[src/rtl/comb_truth_table_scanner_if.sv]
// Handshake and probe bundle between the board controller / comb block and the truth-table scanner.
// Latency: none, wires only.
// Backpressure: none; start is a level request and the scanner ignores it while it is not idle.
//
// Signals:
//   i_w_start  scan request (controller -> scanner)
//   i_w_out    comb block output (comb -> scanner)
//   o_w_a/b/c  drives to the comb block inputs (scanner -> comb)
//   o_w_index  current combination index {a,b,c}
//   o_w_busy   scan in progress
//   o_w_done   one-cycle completion pulse
//   o_w_table  assembled truth table, bit i = comb output for {a,b,c}=i
interface comb_truth_table_scanner_if;
    logic       i_w_start;
    logic       i_w_out;
    logic       o_w_a;
    logic       o_w_b;
    logic       o_w_c;
    logic [2:0] o_w_index;
    logic       o_w_busy;
    logic       o_w_done;
    logic [7:0] o_w_table;

    // Controller / comb side: supplies start and the comb result, observes everything else.
    modport master (
        output i_w_start,
        output i_w_out,
        input  o_w_a,
        input  o_w_b,
        input  o_w_c,
        input  o_w_index,
        input  o_w_busy,
        input  o_w_done,
        input  o_w_table
    );

    // Scanner side.
    modport slave (
        input  i_w_start,
        input  i_w_out,
        output o_w_a,
        output o_w_b,
        output o_w_c,
        output o_w_index,
        output o_w_busy,
        output o_w_done,
        output o_w_table
    );
endinterface

[src/rtl/comb_truth_table_scanner.sv]
// Steps a 3-input comb block through all 8 input combinations (a outer, c inner) and builds its truth table.
// Latency: busy for 8*(SETTLE_CYCLES+1) cycles after the accepting edge, then a one-cycle done pulse.
// Backpressure: none; start is only sampled in IDLE and ignored while busy or during the done cycle.
//
// Ports:
//   i_w_clk    system clock, rising edge
//   i_w_reset  synchronous active-high reset; abandons any scan and clears the table
//   bus        slave side of comb_truth_table_scanner_if (start, comb output, drives, index, busy, done, table)
//
// Parameter SETTLE_CYCLES (1..255): cycles each combination is held before the sampling cycle.
module comb_truth_table_scanner #(
    parameter int SETTLE_CYCLES = 1
) (
    input  logic                          i_w_clk,
    input  logic                          i_w_reset,
    comb_truth_table_scanner_if.slave     bus
);

    typedef enum logic [1:0] {
        ST_IDLE   = 2'd0,
        ST_SETTLE = 2'd1,
        ST_SAMPLE = 2'd2,
        ST_DONE   = 2'd3
    } state_t;

    // Terminal value of the 8-bit settle counter.
    localparam logic [7:0] SETTLE_LAST = 8'(SETTLE_CYCLES - 1);

    state_t     state_q, state_d;
    logic [7:0] cnt_q,   cnt_d;
    logic [2:0] index_q, index_d;
    logic [7:0] table_q, table_d;
    logic       busy_q,  busy_d;
    logic       done_q,  done_d;

    always_comb begin
        state_d = state_q;
        cnt_d   = cnt_q;
        index_d = index_q;
        table_d = table_q;

        case (state_q)
            ST_IDLE: begin
                index_d = 3'd0;
                if (bus.i_w_start) begin
                    // A new scan discards the previous table at acceptance.
                    table_d = 8'h00;
                    cnt_d   = 8'd0;
                    state_d = ST_SETTLE;
                end
            end

            ST_SETTLE: begin
                if (cnt_q == SETTLE_LAST) begin
                    cnt_d   = 8'd0;
                    state_d = ST_SAMPLE;
                end else begin
                    cnt_d = cnt_q + 8'd1;
                end
            end

            ST_SAMPLE: begin
                table_d[index_q] = bus.i_w_out;
                if (index_q == 3'd7) begin
                    // Return the index to 0 on entry to DONE so the comb drives are already low there.
                    index_d = 3'd0;
                    state_d = ST_DONE;
                end else begin
                    index_d = index_q + 3'd1;
                    state_d = ST_SETTLE;
                end
            end

            ST_DONE: begin
                index_d = 3'd0;
                state_d = ST_IDLE;
            end

            default: begin
                index_d = 3'd0;
                cnt_d   = 8'd0;
                state_d = ST_IDLE;
            end
        endcase

        // Status flags are registered from the next state so they line up with the state they describe.
        busy_d = (state_d == ST_SETTLE) || (state_d == ST_SAMPLE);
        done_d = (state_d == ST_DONE);
    end

    always_ff @(posedge i_w_clk) begin
        if (i_w_reset) begin
            state_q <= ST_IDLE;
            cnt_q   <= 8'd0;
            index_q <= 3'd0;
            table_q <= 8'h00;
            busy_q  <= 1'b0;
            done_q  <= 1'b0;
        end else begin
            state_q <= state_d;
            cnt_q   <= cnt_d;
            index_q <= index_d;
            table_q <= table_d;
            busy_q  <= busy_d;
            done_q  <= done_d;
        end
    end

    assign bus.o_w_index = index_q;
    assign bus.o_w_a     = index_q[2];
    assign bus.o_w_b     = index_q[1];
    assign bus.o_w_c     = index_q[0];
    assign bus.o_w_busy  = busy_q;
    assign bus.o_w_done  = done_q;
    assign bus.o_w_table = table_q;

endmodule

[src/flat_wrapper.sv]
// flat-port wrapper written by rule: the top's interface ports become plain ports
module comb_truth_table_scanner_flat 
#(
    parameter int SETTLE_CYCLES = 1
)
  (i_w_clk, i_w_reset, bus_i_w_start, bus_i_w_out, bus_o_w_a, bus_o_w_b, bus_o_w_c, bus_o_w_index, bus_o_w_busy, bus_o_w_done, bus_o_w_table);
  comb_truth_table_scanner_if bus_i ();
  input  logic i_w_clk;
  input  logic i_w_reset;
  input wire logic [$bits(bus_i.i_w_start)-1:0] bus_i_w_start;
  input wire logic [$bits(bus_i.i_w_out)-1:0] bus_i_w_out;
  output wire logic [$bits(bus_i.o_w_a)-1:0] bus_o_w_a;
  output wire logic [$bits(bus_i.o_w_b)-1:0] bus_o_w_b;
  output wire logic [$bits(bus_i.o_w_c)-1:0] bus_o_w_c;
  output wire logic [$bits(bus_i.o_w_index)-1:0] bus_o_w_index;
  output wire logic [$bits(bus_i.o_w_busy)-1:0] bus_o_w_busy;
  output wire logic [$bits(bus_i.o_w_done)-1:0] bus_o_w_done;
  output wire logic [$bits(bus_i.o_w_table)-1:0] bus_o_w_table;
  assign bus_i.i_w_start = bus_i_w_start;
  assign bus_i.i_w_out = bus_i_w_out;
  assign bus_o_w_a = bus_i.o_w_a;
  assign bus_o_w_b = bus_i.o_w_b;
  assign bus_o_w_c = bus_i.o_w_c;
  assign bus_o_w_index = bus_i.o_w_index;
  assign bus_o_w_busy = bus_i.o_w_busy;
  assign bus_o_w_done = bus_i.o_w_done;
  assign bus_o_w_table = bus_i.o_w_table;
  comb_truth_table_scanner #(.SETTLE_CYCLES(SETTLE_CYCLES)) u_core (.i_w_clk(i_w_clk), .i_w_reset(i_w_reset), .bus(bus_i));
endmodule
[config.mk]
export PLATFORM = asap7
export DESIGN_NAME = comb_truth_table_scanner_flat
export DESIGN_NICKNAME = d
export VERILOG_FILES = /design/src/rtl/comb_truth_table_scanner_if.sv /design/src/rtl/comb_truth_table_scanner.sv /design/src/flat_wrapper.sv
export SDC_FILE = /design/constraint.sdc
export NUM_CORES = 1
export LEC_CHECK = 0
export BUFFER_PORTS_ARGS = -buffer_cell BUFx3_ASAP7_75t_R
export CAP_MARGIN = 25
export CORE_MARGIN = 1
export CORE_UTILIZATION = 30
export CORNER = TC
export CTS_CLUSTER_SIZE = 16
export DETAILED_ROUTE_END_ITERATION = 6
export PLACE_DENSITY = 0.56
export SYNTH_ARGS = -nofsm -noshare
export SYNTH_HDL_FRONTEND = slang
export SYNTH_SLANG_ARGS = --single-unit
[constraint.sdc]
# times in ps, capacitances in fF
create_clock -name i_w_clk -period 225 [get_ports i_w_clk]
set_clock_uncertainty 20 [all_clocks]
set_input_delay 11.25 -clock i_w_clk [delete_from_list [all_inputs] [get_ports i_w_clk]]
set_output_delay 11.25 -clock i_w_clk [all_outputs]
set_load 2 [all_outputs]
* After elaboration in Yosys (flattened, before gate mapping)
Cells that the tools add are included.
Storage, ports and cells: output and inout port bits 16, logic and storage cells 41, memories kept 0, flip-flop bits (word level) 23, latch bits 0, bits of input ports 4, ROM bits 0, bits in writable memories 0
Operators by class: reduce and logical (&&, ||, !) cells 10, muxes and demuxes 13, eq/ne operators 8, shift operators 0, divide/modulo/power cells 0, $lt $le $gt $ge 2, multipliers 0, add/sub/neg operators 2, bitwise operators 0
Operators with widths (number):
- 8-bit case mux with 2 select lines | 2
- 8-bit two-way mux | 2
- 8-bit by 1-bit adder with 8-bit output, second input constant | 1
- 8-bit bitwise mux | 1
- 2-bit == test, second input constant | 4
- 8-bit logical NOT | 1
- 2-bit case mux with 4 select lines | 1
- 2-bit two-way mux | 3
- 3-bit case mux with 2 select lines | 1
- 2-bit nonzero test | 3
- 2-bit by 1-bit == test with 1-bit output, second input constant | 2
- 3-bit by 4-bit less-than comparator with 1-bit output, second input constant | 1
- 2-bit AND reduction | 2
- 3-bit by 1-bit adder with 3-bit output, second input constant | 1
- 1-bit demux with 3-bit select | 1
- 3-bit == test, second input constant | 1
- 3-bit by 1-bit greater-or-equal comparator with 1-bit output, second input constant | 1
- 3-bit two-way mux | 1
- 2-bit logical NOT | 1
- 2-bit != test, second input constant | 1
- 2-bit OR reduction | 1
- 1-bit logical AND | 1
- 1-bit logical OR | 1
- 1-bit two-way mux | 1

* Longest topological paths before layout
word-level depth 6, gate-level depth with buffers 6, depth with buffers taken out 4

* Worst setup path after synthesis
OpenSTA, ideal clock, no wires.
path kind reg2reg, from register u_core.cnt_q[3], to register u_core.cnt_q[7], arrival 203.0 ps, path slack -18.4 ps, period minus slack after synthesis 243.4 ps, cell stages (with the launch flop) 5, setup time 20.4 ps, cells stage by stage DFFHQNx1 -> OR5x1 -> NOR2x1 -> AND5x1 -> AO221x2
Between the ends: word-level cells in the longest chain between the ends 3
RTL lines:
- from (decl) | line comb_truth_table_scanner.sv:30 | logic [7:0] cnt_q, cnt_d;
- from (signal assigned) | line comb_truth_table_scanner.sv:101 | cnt_q <= cnt_d;
- 8-bit by 1-bit adder with 8-bit output / 8-bit logical NOT (equally long branches) | line comb_truth_table_scanner.sv:58, comb_truth_table_scanner.sv:54
- 8-bit two-way mux (*) | line comb_truth_table_scanner.sv:54 | if (cnt_q == SETTLE_LAST) begin
- 8-bit case mux with 2 select lines (*) | line comb_truth_table_scanner.sv:42 | case (state_q)
Mark *: on every way between the ends. The rest lies on a longest branch, timed or not. A chain may end at the register's enable or synchronous reset.

* Worst setup path in the final report
Same ends and word-level chain as after synthesis.

==> out/summary.txt <==
Outcome: finished with violations
Violated checks: setup timing
Clock root buffer: BUFx2
Initial Util: 0.3092
Crit-path max FO: 5
Worst EP arrival: 250 ps
Die Y: 9.756 µm
ANT nets after route: 0
Pin slew with the least headroom to its limit: 52.53 ps
Diodes inserted: 0
#FFs+latches synth: 23
Number of cell rows: 28
Fin Setup TNS: -3.967 ps
Top FF cell, synth: DFFHQNx1
Leakage Power: 0.02362 µW
IO Count: 20
Number of global-route vias before repair: 1418
IO buf count: 19
DR vias: 1466
Register area share after synthesis: 0.3716
Max Cap Viol: 0
Multi-input logic area: 9.302 µm²
Synth warn: 1
Die extent in x: 9.756 µm
Startpoint types: flop
Remaining DRCs: 0
Pin count of the biggest net entering global routing: 17
Kind of critical path: flop to flop
Post-synth cell types: 31
Relative slew slack: 0.8359
HP Class: input port to flop
Clock Path Buffers: 2
GRT overflow: 0
Maximum clock rate: 4379 MHz
Die area: 95.18 µm²
Fraction of registers with async set/reset: 0
Number of CTS-inserted buffers: 3
Area taken by flip-flops and latches: 6.721 µm²
First-pass GRT wire length: 630 µm
Nets@finish: 187
Gr usage total: 0.05038
Dpl hpwl: 288.5 µm
FILL cells: 297
Final hold vios: 0
Fin crit period: 228.4 ps
Commonest cells after routing, fill and taps aside: BUFx3 (40), DFFHQNx1 (22), INVx1 (18)
Critical Path RT: 247 ps
CP Capture Type: flop
Clock Latency Late Sink: 51 ps
RSZ-0062 raised after global routing: true
Crit path cell chain: OR5x1 > NOR2x1 > AND5x1 > AO221x2
Power after layout: 239.5 µW
Clk slew on worst S/H paths: 42 ps
Max Slew Vio Count: 0
Gpl congestion: 0.5392
Worst Setup Slack, final: -3.383 ps
Core area: 58.38 µm²
CTS sink count: 23
Synth Instances: 144
Final setup fails: 2
Drt wl/cell: 1.618 µm
P&R area growth vs syn: 28.68%
Worst path slowest cell: OR5x1
Power density over the cells: 10310 nW/µm²
Iter 0 DRT Violations: 44
Share of layout cells above drive strength 1: 0.4286
DRT Wirelength: 385 µm
VDD IR max: 2.831 mV
Mapped Area: 18.05 µm²
Avg Cell Area, Syn: 0.1253 µm²
TritonCTS clock tree: built
H-tree Lvls: 1
Via density: 6.160
DR pass1 iterations: 3
Post-Syn Nets: 148
Most common cell after layout, fill and taps aside: BUFx3
Period utilization: 1.015
CP max stage delay: 66 ps
-- critical path: cells and delay by family, from the launching register on --
| kind | cells | cell delay (ps) |
|---|---|---|
| simple gates | 3 | 118 |
| compound gates | 1 | 22 |
| flops | 1 | 60 |
-- layer usage --
layer	track usage	vias up	wire, µm
M1	-	585	-
M2	0.1092	793	150
M3	0.1023	71	198
M4	0.007170	17	19
M5	0.02507	0	17
M6	0	0	0
M7	0	-	0
-- flip-flops by register name, summed over array words and instances (netlist names) --
signal / count
u_core.bus.o_w_busy: 1
u_core.bus.o_w_done: 1
u_core.bus.o_w_index: 3
u_core.bus.o_w_table: 8
u_core.cnt_q: 8
u_core.state_q: 2
-- through the flow --
step	worst slack (ps)	instance area, µm²	instances	utilization	hold WS, ps
after global routing	-8.345	23.23	238	0.3979	2.344
after CTS	-3.283	23.01	237	0.3941	1.691
after floorplan	-14.45	18.05	144	-	13.85
after detailed placement	-7.936	22.12	227	0.3789	33.35
final	-3.383	23.23	238	0.3979	3.688
after global placement	-3.298	22.12	227	0.3789	33.55
-- where the power goes --
group	switching, µW	leakage (µW)	total, µW	internal [µW]
clock network	39.1	0.000512	71.6	32.4
logic	22.7	0.0180	43.8	21.0
registers	1.79	0.00511	124	122
total	63.6	0.0236	240	176
-- cell type report --
class,count,area share
clock buffers,4,0.01820
inverters,21,0.04269
multi-input cells,87,0.4005
flip-flops and latches,23,0.2894
well taps,56,0.07031
repair buffers,47,0.1789
-- worst paths after layout --
kind                              to  cells past startpoint                     from  slack [ps]
max                  u_core.cnt_q[7]                      4          u_core.cnt_q[3]          -3
min          u_core.bus.o_w_index[1]                      5                i_w_reset           4
max reg2reg          u_core.cnt_q[7]                      4          u_core.cnt_q[3]          -3
min reg2reg  u_core.bus.o_w_table[2]                      2  u_core.bus.o_w_table[2]          46
-- synthesized netlist by cell type (2+ instances only) --
cell      instances  area (µm²)
INVx2             2      0.1166
AND3x1            6      0.5249
NOR2x1            5      0.4374
AO33x2            2      0.2916
DFFHQNx1         23       6.707
BUFx3             3      0.2624
AND4x1            4      0.4082
BUFx2             9      0.6561
OR4x1             2      0.2041
AOI21x1           6      0.6998
NAND2x1           6      0.5249
OA21x2            4      0.4082
OAI21x1           7      0.8165
AO32x1            9       1.050
OR3x1             7      0.6124
AND2x2            6      0.5249
AND5x1            2      0.2333
OA211x2           5      0.5832
INVx1            18      0.7873
AO21x1            7      0.6124
-- what timing repair did --
action	CTS	global route
cloned	0	0
hold endpoints to repair	23	0
pin swaps	2	4
setup buffers	1	1
endpoints found under the setup margin	15	8
gates resized for setup	1	2
hold buffers	5	0
-- cell families after synthesis --
logic type | synth area share
XOR/XNOR | 0.008885
AND/OR/NAND/NOR | 0.2197
flip-flops | 0.3716
buffers and inverters | 0.1131
AO/OA/AOI/OAI | 0.2868
Note: power is estimated with default switching activity, not from simulation.
